## config.mk

```make
export PLATFORM = ihp-sg13g2
export DESIGN_NAME = ycbcr_to_rgb
export DESIGN_NICKNAME = d
export VERILOG_FILES = /design/src/rtl/ycbcr_to_rgb.sv
export SDC_FILE = /design/constraint.sdc
export NUM_CORES = 1
export LEC_CHECK = 0
export ABC_AREA = 1
export BUFFER_PORTS_ARGS = -buffer_cell sg13g2_buf_2
export CAP_MARGIN = 30
export CORE_ASPECT_RATIO = 1.25
export CORE_MARGIN = 30
export CORE_UTILIZATION = 60
export CTS_BUF_LIST = sg13g2_buf_8
export CTS_CLUSTER_DIAMETER = 120
export CTS_CLUSTER_SIZE = 6
export DETAILED_ROUTE_END_ITERATION = 10
export GPL_TIMING_DRIVEN = 0
export PLACE_DENSITY = 0.8
export REMOVE_ABC_BUFFERS = 1
export SETUP_SLACK_MARGIN = 0.2
export SYNTH_ARGS = -nofsm -noshare
export SYNTH_HDL_FRONTEND = slang
export SYNTH_SLANG_ARGS = --single-unit
```

## constraint.sdc

```tcl
create_clock -name clk -period 3.4 [get_ports clk]
set_clock_uncertainty 0.2 [all_clocks]
set_input_delay 0.68 -clock clk [delete_from_list [all_inputs] [get_ports clk]]
set_output_delay 0.68 -clock clk [all_outputs]
set_load 0.02 [all_outputs]
```

## src/rtl/ycbcr_to_rgb.sv

```systemverilog
// Full-range BT.601 YCbCr -> 24-bit RGB: offset, multiply, then sum/round/clamp, one pixel per clock.
// Latency 3 clocks from input transfer to out_valid; each stalled cycle adds one.
// Backpressure: out_valid & ~out_ready freezes every stage and drops in_ready in the same cycle.
module ycbcr_to_rgb #(
    parameter int C_RV = 359,
    parameter int C_GU = 88,
    parameter int C_GV = 183,
    parameter int C_BU = 454
) (
    input  logic        clk,
    input  logic        rst,
    input  logic        in_valid,
    output logic        in_ready,
    input  logic [23:0] YCbCr,
    output logic        out_valid,
    input  logic        out_ready,
    output logic [23:0] RGB
);

    localparam logic signed [19:0] K_RV = 20'(C_RV);
    localparam logic signed [19:0] K_GU = 20'(C_GU);
    localparam logic signed [19:0] K_GV = 20'(C_GV);
    localparam logic signed [19:0] K_BU = 20'(C_BU);

    logic                en;

    logic                valid1;
    logic [7:0]          y1;
    logic signed [8:0]   u1;
    logic signed [8:0]   v1;
    logic signed [19:0]  u_ext;
    logic signed [19:0]  v_ext;

    logic                valid2;
    logic signed [19:0]  y256;
    logic signed [19:0]  prv;
    logic signed [19:0]  pgu;
    logic signed [19:0]  pgv;
    logic signed [19:0]  pbu;

    logic signed [19:0]  accr;
    logic signed [19:0]  accg;
    logic signed [19:0]  accb;

    // The whole pipe moves as one: any slot may be a bubble, so only the output slot can stall it.
    assign en       = ~out_valid | out_ready;
    assign in_ready = en;

    assign u_ext = {{11{u1[8]}}, u1};
    assign v_ext = {{11{v1[8]}}, v1};

    // +128 before the arithmetic shift gives round-half-up on the Q.8 result.
    assign accr = y256 + prv + 20'sd128;
    assign accg = y256 - pgu - pgv + 20'sd128;
    assign accb = y256 + pbu + 20'sd128;

    function automatic logic [7:0] clamp8(input logic signed [19:0] acc);
        if (acc < 0)
            return 8'd0;
        else if (acc > 20'sd65535)
            return 8'hFF;
        else
            return acc[15:8];
    endfunction

    always_ff @(posedge clk) begin
        if (!rst) begin
            valid1    <= 1'b0;
            y1        <= '0;
            u1        <= '0;
            v1        <= '0;
            valid2    <= 1'b0;
            y256      <= '0;
            prv       <= '0;
            pgu       <= '0;
            pgv       <= '0;
            pbu       <= '0;
            out_valid <= 1'b0;
            RGB       <= '0;
        end else if (en) begin
            valid1    <= in_valid;
            y1        <= YCbCr[7:0];
            u1        <= $signed({1'b0, YCbCr[15:8]}) - 9'sd128;
            v1        <= $signed({1'b0, YCbCr[23:16]}) - 9'sd128;

            valid2    <= valid1;
            y256      <= $signed({4'b0, y1, 8'b0});
            prv       <= K_RV * v_ext;
            pgu       <= K_GU * u_ext;
            pgv       <= K_GV * v_ext;
            pbu       <= K_BU * u_ext;

            out_valid <= valid2;
            RGB       <= {clamp8(accr), clamp8(accg), clamp8(accb)};
        end
    end

endmodule

```

==> metrics, run 1 <==
cell-internal power 3.07 mW; CTS tree built; post-layout util 0.659; Worst slew margin 0.857; cells after synthesis 1348; worst r2r dst prv[14]$_SDFFE_PN0P_; setup bufs post-CTS 0; Comb pwr share 0.380; CP Class primary input to output port; sequential area share after synthesis 0.311; synthesis-to-finish area growth 9.25%; hpwl dp 25.6 mm; GPL Wtd Cong 0.496; Worst-Skew Late Latency 0.24 ns; worst hold start y1[4]$_SDFFE_PN0P_; CP Launch Type primary input; Hold Vio Cnt, Final 0; Inserted Diodes 0; Final ANT Viol Nets 0; Hold Buf Count CTS 0; NetSw 1.37 mW; grt Metal3 use 0.120; part of the cycle the worst path needs 0.865; Pleak 649 nW; vias in the first global route 8189; Initial Utilization 0.603; H-tree depth 4; Cell variety after synth 32; dominant synthesized flop cell dfrbpq_1; Fillers 1544; Max IR drop VDD 5.24 mV; Total Power 4.44 mW; worst reg2reg startpoint v1[3]$_SDFFE_PN0P_; Syn. warnings 1; critical path fanouts, max 8; Ports 54; fmax 0.340 GHz; initial antenna violation count 0; worst slew pin tran 0.359 ns; setup violators final 0; Resized cells post-CTS 0; Tmin final 2.94 ns; Residual DRC 0; die width 208 um; max cap viols 0; setup TNS 0 ns; hold-critical path endpoint y1[4]$_SDFFE_PN0P_; Fin Hold WS 0.0943 ns; Worst EP arrival 2.06 ns; Routed WL 31.1 mm; vias 8574; global-route wire length before repair 49.6 mm; max-fanout violation count 1; worst path required time 2.52 ns; Sw Ratio 0.308; PD cells 246 nW/um2; Syn Area/Cell 12.3 um2; all-layer global routing usage 0.0814; GRT Metal4 Usage 0.00322; clk slew on worst S/H paths 0.03 ns; die footprint 51200 um2; failing checks max-fanout violations; pin count of the biggest net entering global routing 17; ratio of cells with drive above 1 in the final layout 0.0621; Seq cells post-synth 105; DR iter-0 viols 435; IO Port Bufs 53; Tap Cells 0; busiest grt layer Metal2; Clock power frac 0.153; core footprint 27400 um2; reg-to-reg setup timing slack 0.50 ns; CTS Buf Count 17; num rows 49; vias per cell 5.60; Final Max Slew Viols 0; CP Capture Type output port; Die Ht 245 um; total grt overflow 0; RSZ-0062 raised after global routing no; Final nets 1553; Mapped Area 16500 um2; CTS Sinks 105; Root Buffer buf_8; DR WL/cell 20.3 um; Worst R2R Path Depth 23; Initial DRT Pass Iterations 4; WHS Path Cells 2; outcome finished, violations left; GR Util Metal2 0.211; sequential power share 0.468; HP Class flop to flop; CTS Buffer Depth 2
per-layer routing:
layer	share of wire	vias to the layer above	routed length, um
Metal1	-	4631	-
Metal2	0.55	3717	17100
Metal3	0.41	226	12700
Metal4	0.043	0	1340
Metal5	0	-	0
layout by cell type (no fill, tap or decap), types with 4 or more instances in the layout:
master	instances
o21ai_1	113
or2_1	5
tiehi	105
dfrbpq_1	105
buf_2	53
nor2b_2	4
buf_1	63
nor3_1	6
nand2_1	281
and2_1	9
nand2b_1	46
xnor2_1	133
xor2_1	59
nand2_2	8
a22oi_1	4
a21oi_1	178
nor2_1	119
inv_2	6
inv_1	110
nand3_1	48
a21o_1	7
nor2b_1	37
buf_8	17
cells in the mapped netlist, types with 3 or more instances:
| cell | instances | area, um2 |
|---|---|---|
| a21o_1 | 7 | 88.9 |
| a21oi_1 | 178 | 1610 |
| a221oi_1 | 3 | 43.5 |
| a22oi_1 | 4 | 43.4 |
| and2_1 | 9 | 81.6 |
| buf_1 | 46 | 334 |
| buf_2 | 7 | 63.5 |
| buf_4 | 3 | 43.5 |
| buf_8 | 5 | 118 |
| dfrbpq_1 | 105 | 5140 |
| inv_1 | 103 | 561 |
| inv_2 | 6 | 43.5 |
| nand2_1 | 281 | 2040 |
| nand2_2 | 8 | 87.1 |
| nand2b_1 | 46 | 417 |
| nand2b_2 | 3 | 43.5 |
| nand3_1 | 48 | 435 |
| nor2_1 | 119 | 864 |
| nor2_2 | 3 | 32.7 |
| nor2b_1 | 37 | 336 |
| nor2b_2 | 4 | 50.8 |
| nor3_1 | 6 | 54.4 |
| o21ai_1 | 113 | 1030 |
| or2_1 | 5 | 45.4 |
| xnor2_1 | 133 | 1930 |
| xor2_1 | 59 | 856 |
worst max path at each step:
| stage | from | to | slack, ns | cells after the start |
|---|---|---|---|---|
| 2_1_floorplan | out_ready | in_ready | -1.82 | 2 |
| 3_3_place_gp | out_ready | in_ready | -4.45 | 4 |
| 3_5_place_dp | out_ready | in_ready | 0.41 | 9 |
| 4_1_cts | out_ready | in_ready | 0.40 | 9 |
| 5_1_grt | v1[3]$_SDFFE_PN0P_ | prv[14]$_SDFFE_PN0P_ | 0.25 | 23 |
| 6_report | out_ready | in_ready | 0.46 | 9 |
flip-flops by register name (all words and copies together) (netlist names):
signal	count
v1	8
pgu	12
out_valid	1
valid1	1
RGB	24
y1	8
y256	8
valid2	1
prv	14
u1	8
pgv	11
pbu	9
critical path, cell delays in order:
cell,delay [ns]
buf_2,0.06
nor2b_1,0.05
buf_1,0.19
buf_1,0.23
buf_1,0.20
inv_1,0.14
buf_1,0.19
buf_1,0.19
buf_2,0.14
through the flow:
step                      std cells  instance area, um2  worst slack [ns]
final                          1530               18000             0.459
after global routing           1530               18000             0.246
after CTS                      1530               18000             0.404
after detailed placement       1506               17600             0.409
after global placement         1443               17100             -4.45
after floorplan                1390               16700             -1.82
cell type report:
type                       count  area [um2]  area share
clock buffer                  17         401      0.0222
tie                          105         762      0.0422
inverter                     110         615      0.0341
sequential                   105        5140       0.285
clock inverter                 7        38.1     0.00211
multi-input combinational   1070       10100       0.562
timing repair buffer         116         938      0.0520
power by group through the flow:
| stage | clock (mW) | combinational [mW] | sequential [mW] |
|---|---|---|---|
| after CTS | 0.692 | 1.68 | 2.08 |
| after global placement | 0 | 1.60 | 2.09 |
| after detailed placement | 0 | 1.67 | 2.09 |
| after floorplan | 0 | 1.31 | 2.11 |
| after global routing | 0.736 | 1.90 | 2.09 |
| final | 0.679 | 1.69 | 2.08 |
cell families after synthesis:
group                     share of synthesized area
and+or+nand+nor                               0.274
AOI/OAI and AO/OA                             0.171
xor gates and xnor gates                      0.169
buffers and inverters                        0.0738
DFF                                           0.311
muxes                                       0.00110
other                                      0.000439
No activity file was read; power rests on OpenSTA's default activity.
==> inputs of run 2 (changes only) <==
CORE_UTILIZATION = 59   (was 60)
PLACE_DENSITY = 0.79   (was 0.8)
==> run 2 against run 1 <==
Net effect:
- the flow still finishes with violations (max-fanout violations)
- utilization decreased by 0.52 points
- critical path depth is 1 higher
- clock power grew 0.7%
- flip-flop and latch count unchanged
- worst hold slack lost 0.0049 ns
- die area increased by 1.2%
- first-iteration DRC count rose by 15%
- largest cell class unchanged
- largest power group unchanged
==> metrics, run 2 (same netlist as run 1, synthesis figures left out) <==
Worst slew margin 0.850; Worst-Skew Late Latency 0.24 ns; max-fanout violation count 1; Residual DRC 0; Inserted Diodes 0; Initial DRT Pass Iterations 5; Max IR drop VDD 9.78 mV; worst path required time 2.52 ns; max reg flops 24; sequential power share 0.467; part of the cycle the worst path needs 0.894; Ports 54; Worst R2R Path Depth 20; setup violators final 0; Tmin final 3.04 ns; Routed WL 30.6 mm; HP Class flop to flop; pre-CTS setup slack 0.248 ns; Critical path origin out_ready; Worst EP arrival 2.16 ns; Final ANT Viol Nets 0; critical path fanouts, max 8; DR iter-0 viols 500; Final nets 1556; RSZ-0062 raised after global routing yes; CP top delay family buffers and inverters; setup bufs post-CTS 0; DR WL/cell 19.9 um; reg-to-reg setup timing slack 0.61 ns; NetSw 1.36 mW; Hold Buf Count CTS 0; total grt overflow 0; ratio of cells with drive above 1 in the final layout 0.0639; num rows 49; CTS Buf Count 17; Tap Cells 0; vias in the first global route 8391; Comb pwr share 0.379; core footprint 27600 um2; synthesis-to-finish area growth 9.45%; Sw Ratio 0.307; CTS Sinks 105; Root Buffer buf_8; most used cell, CP buf_1; clk slew on worst S/H paths 0.03 ns; Critical Path Sink in_ready; FF+latch area 5140 um2; Final Max Slew Viols 0; Setup WS post-layout 0.361 ns; H-tree depth 4; Hold Vio Cnt, Final 0; worst reg2reg startpoint u1[4]$_SDFFE_PN0P_; cell-internal power 3.07 mW; Fillers 1533; failing checks max-fanout violations; CP Capture Type output port; Total Power 4.43 mW; pin count of the biggest net entering global routing 17; Pleak 666 nW; Initial Utilization 0.597; CP bufs+invs 9; die footprint 51800 um2; PD cells 245 nW/um2; vias 8601; CP Class primary input to output port; CTS Buffer Depth 2; CP Depth 10; all-layer global routing usage 0.0793; fmax 0.329 GHz; Multi-input gate area 10200 um2; crit-path cells buf_2, nor2b_1, buf_1, buf_2, buf_1, inv_1, buf_1, buf_1, buf_1, buf_2; Largest regs RGB: 24 flops, prv: 14 flops, pgu: 12 flops; GPL Wtd Cong 0.501; global-route wire length before repair 49.7 mm; die width 210 um; commonest non-fill, non-tap cell in the layout nand2_1; largest register by flop count RGB; Crit-path slowest cell buf_1; CTS tree built; max cap viols 0; vias per cell 5.61; most frequent cells in the layout nand2_1 (281), a21oi_1 (178), xnor2_1 (133); hpwl dp 25.2 mm; initial antenna violation count 0; Clock power frac 0.154; worst r2r dst pbu[14]$_SDFFE_PN0P_; outcome finished, violations left; Crit path largest cell delay 0.23 ns; CP Launch Type primary input; Die Ht 247 um; IO Port Bufs 53; Resized cells post-CTS 0; worst slew pin tran 0.375 ns
[run 2: cell count changes in the layout (fill, tap and decap cells not counted)]
cell / change
buf_2: +2
buf_1: +1
nor3_1: -1
nor3_2: +1
[run 2: worst min-delay path: stages (launching register included)]
cell	delay [ns]
dfrbpq_1	0.18
inv_1	0.03
a21oi_1	0.05
[run 2: power by group through the flow]
stage | combinational [mW] | sequential (mW) | clock [mW]
2_1_floorplan | 1.31 | 2.11 | 0
3_3_place_gp | 1.60 | 2.09 | 0
3_5_place_dp | 1.67 | 2.09 | 0
4_1_cts | 1.68 | 2.07 | 0.697
5_1_grt | 1.90 | 2.09 | 0.741
6_report | 1.68 | 2.07 | 0.684
[run 2: how the worst min path moves through the flow]
stage / depth (start not counted) / slack (ns) / startpoint / to
5_1_grt: 2 / 0.11 / y1[5]$_SDFFE_PN0P_ / y1[5]$_SDFFE_PN0P_
3_3_place_gp: 2 / 0.08 / y1[4]$_SDFFE_PN0P_ / y1[4]$_SDFFE_PN0P_
3_5_place_dp: 2 / 0.08 / y1[4]$_SDFFE_PN0P_ / y1[4]$_SDFFE_PN0P_
6_report: 2 / 0.09 / y1[4]$_SDFFE_PN0P_ / y1[4]$_SDFFE_PN0P_
2_1_floorplan: 2 / 0.07 / valid1$_SDFFE_PN0P_ / valid1$_SDFFE_PN0P_
4_1_cts: 2 / 0.09 / y1[0]$_SDFFE_PN0P_ / y256[8]$_SDFFE_PN0P_
[run 2: metrics by stage]
stage               cell area (um2)  hold slack [ns]   util  TNS [ns]  std cells
global route                  18100            0.110  0.654         0       1533
global placement              17100           0.0802  0.620   -295.47       1443
detailed placement            17600           0.0808  0.637         0       1509
finish                        18100           0.0894  0.654         0       1533
floorplan                     16700           0.0662      -    -98.60       1390
CTS                           18100           0.0892  0.653         0       1533
[run 2: layout make-up]
cell class | count | share of cell area
Sequential cell | 105 | 0.285
Multi-Input combinational cell | 1070 | 0.562
Timing Repair Buffer | 119 | 0.0533
Inverter | 110 | 0.0340
Clock buffer | 17 | 0.0222
Clock inverter | 7 | 0.00211
Tie cell | 105 | 0.0422
[run 2: per-layer routing]
| metal | up-vias | wire length [um] | track usage |
|---|---|---|---|
| Metal3 | 230 | 12500 | 0.119 |
| Metal1 | 4651 | - | - |
| Metal5 | - | 0 | 0 |
| Metal4 | 0 | 1540 | 0.00126 |
| Metal2 | 3720 | 16500 | 0.207 |
==> inputs of run 3 (changes only) <==
clock period = 2.8 ns   (was 3.4 ns; I/O delays follow)
==> run 3 against run 2 <==
Net effect:
- the flow still finishes with violations (max-fanout violations)
- utilization up 4.2 points
- critical path depth is 10 higher
- final cell count up 5.7%
- clock power rose by 22%
- sequential share of layout area down 1.6 points
- sequential power rose by 22%
- total power grew 26%
- critical path type is now flop to flop
- largest power group unchanged
==> metrics, run 3 (same netlist as run 1, synthesis figures left out) <==
outcome finished, violations left; failing checks max-fanout violations; setup violators final 0; vias 9094; DR WL/cell 20.4 um; Finished Cell Area 19200 um2; Final ANT Viol Nets 0; NetSw 1.75 mW; RSZ-0062 raised after global routing yes; Max IR drop VDD 10.6 mV; GPL Wtd Cong 0.501; Tmin final 2.60 ns; Final nets 1643; CTS Buffer Depth 2; Tap Cells 0; CP Launch Type flop; CTS Sinks 105; max reg flops 24; Largest regs RGB: 24 flops, prv: 14 flops, pgu: 12 flops; pre-CTS setup slack -0.112 ns; Initial Utilization 0.597; max-fanout violation count 1; initial antenna violation count 0; die footprint 51800 um2; vias in the first global route 8499; CP Class flop to flop; total grt overflow 0; Worst slew margin 0.881; grt Metal3 use 0.119; Multi-input gate area 10400 um2; PD cells 291 nW/um2; Total Power 5.59 mW; global-route wire length before repair 50.5 mm; Inserted Diodes 0; largest register by flop count RGB; critical path fanouts, max 7; max cap viols 0; sequential power share 0.451; DR iter-0 viols 569; Fin Hold WS 0.0924 ns; post-layout util 0.696; all-layer global routing usage 0.0804; die width 210 um; Worst EP arrival 2.51 ns; CTS tree built; Clock power frac 0.149; Comb pwr share 0.400; pin count of the biggest net entering global routing 17; Placed Area 17600 um2; FF+latch area 5170 um2; HP Class flop to flop; Final Max Slew Viols 0; cell-internal power 3.84 mW; Residual DRC 0; Ports 54; num rows 49; hpwl dp 25.2 mm; Pleak 620 nW; part of the cycle the worst path needs 0.928; Die Ht 247 um; clk slew on worst S/H paths 0.04 ns; IO Port Bufs 53; final cell count without fillers 1620; Worst-Skew Late Latency 0.24 ns; worst path required time 2.71 ns; commonest non-fill, non-tap cell in the layout nand2_1; most frequent cells in the layout nand2_1 (245), a21oi_1 (164), xnor2_1 (133); ratio of cells with drive above 1 in the final layout 0.133; CP Capture Type flop; CTS Buf Count 17; Initial DRT Pass Iterations 5; vias per cell 5.61; Fillers 1437; core footprint 27600 um2; Hold Vio Cnt, Final 0; fmax 0.385 GHz; H-tree depth 4; dpl cells 1509; GRT Metal4 Usage 0.00185; setup TNS 0 ns; synthesis-to-finish area growth 16.5%; Setup WS post-layout 0.200 ns; worst slew pin tran 0.298 ns; Root Buffer buf_8; GR Util Metal2 0.211; Sw Ratio 0.312; busiest grt layer Metal2; Routed WL 33.0 mm
[run 3: final cells by class]
type	instances	area share
tie	105	0.0396
inverter	110	0.0332
multi-input combinational	1070	0.541
clock buffer	17	0.0208
clock inverter	7	0.00198
timing repair buffer	206	0.0947
sequential	105	0.268
[run 3: critical path, cell delays in order, from the launching register on]
cell	delay (ns)
dfrbpq_2	0.23
nand2_2	0.11
inv_4	0.07
nor2_2	0.13
buf_1	0.12
xnor2_1	0.12
buf_2	0.12
buf_1	0.09
xor2_1	0.14
nor2b_2	0.16
nor2_2	0.06
nor3_2	0.13
a21oi_2	0.10
o21ai_1	0.17
buf_1	0.12
buf_1	0.07
buf_1	0.06
buf_1	0.06
buf_1	0.07
xor2_1	0.10
a21oi_1	0.06
[run 3: power groups by stage]
stage / sequential, mW / clock (mW) / combinational [mW]
floorplan: 2.56 / 0 / 1.59
global placement: 2.54 / 0 / 1.94
detailed placement: 2.54 / 0 / 2.03
CTS: 2.52 / 0.846 / 2.07
global route: 2.54 / 0.900 / 2.51
finish: 2.52 / 0.833 / 2.24
[run 3: final timing paths]
| check | start | endpoint | slack (ns) | cells past startpoint |
|---|---|---|---|---|
| max | v1[5]$_SDFFE_PN0P_ | prv[9]$_SDFFE_PN0P_ | 0.20 | 20 |
| min | y1[7]$_SDFFE_PN0P_ | y1[7]$_SDFFE_PN0P_ | 0.09 | 2 |
| max reg2reg | v1[5]$_SDFFE_PN0P_ | prv[9]$_SDFFE_PN0P_ | 0.20 | 20 |
| min reg2reg | y1[7]$_SDFFE_PN0P_ | y1[7]$_SDFFE_PN0P_ | 0.09 | 2 |
[run 3: repair_timing]
item	CTS	global route
resized for setup	19	110
endpoints found under the setup margin	18	43
setup buffers	18	69
pin swaps	14	65
hold buffers	0	0
[run 3: per-layer routing]
| layer | routed length, um | share of wire | vias up |
|---|---|---|---|
| Metal2 | 18000 | 0.54 | 3985 |
| Metal3 | 13000 | 0.39 | 284 |
| Metal5 | 0 | 0 | - |
| Metal1 | - | - | 4825 |
| Metal4 | 2010 | 0.061 | 0 |
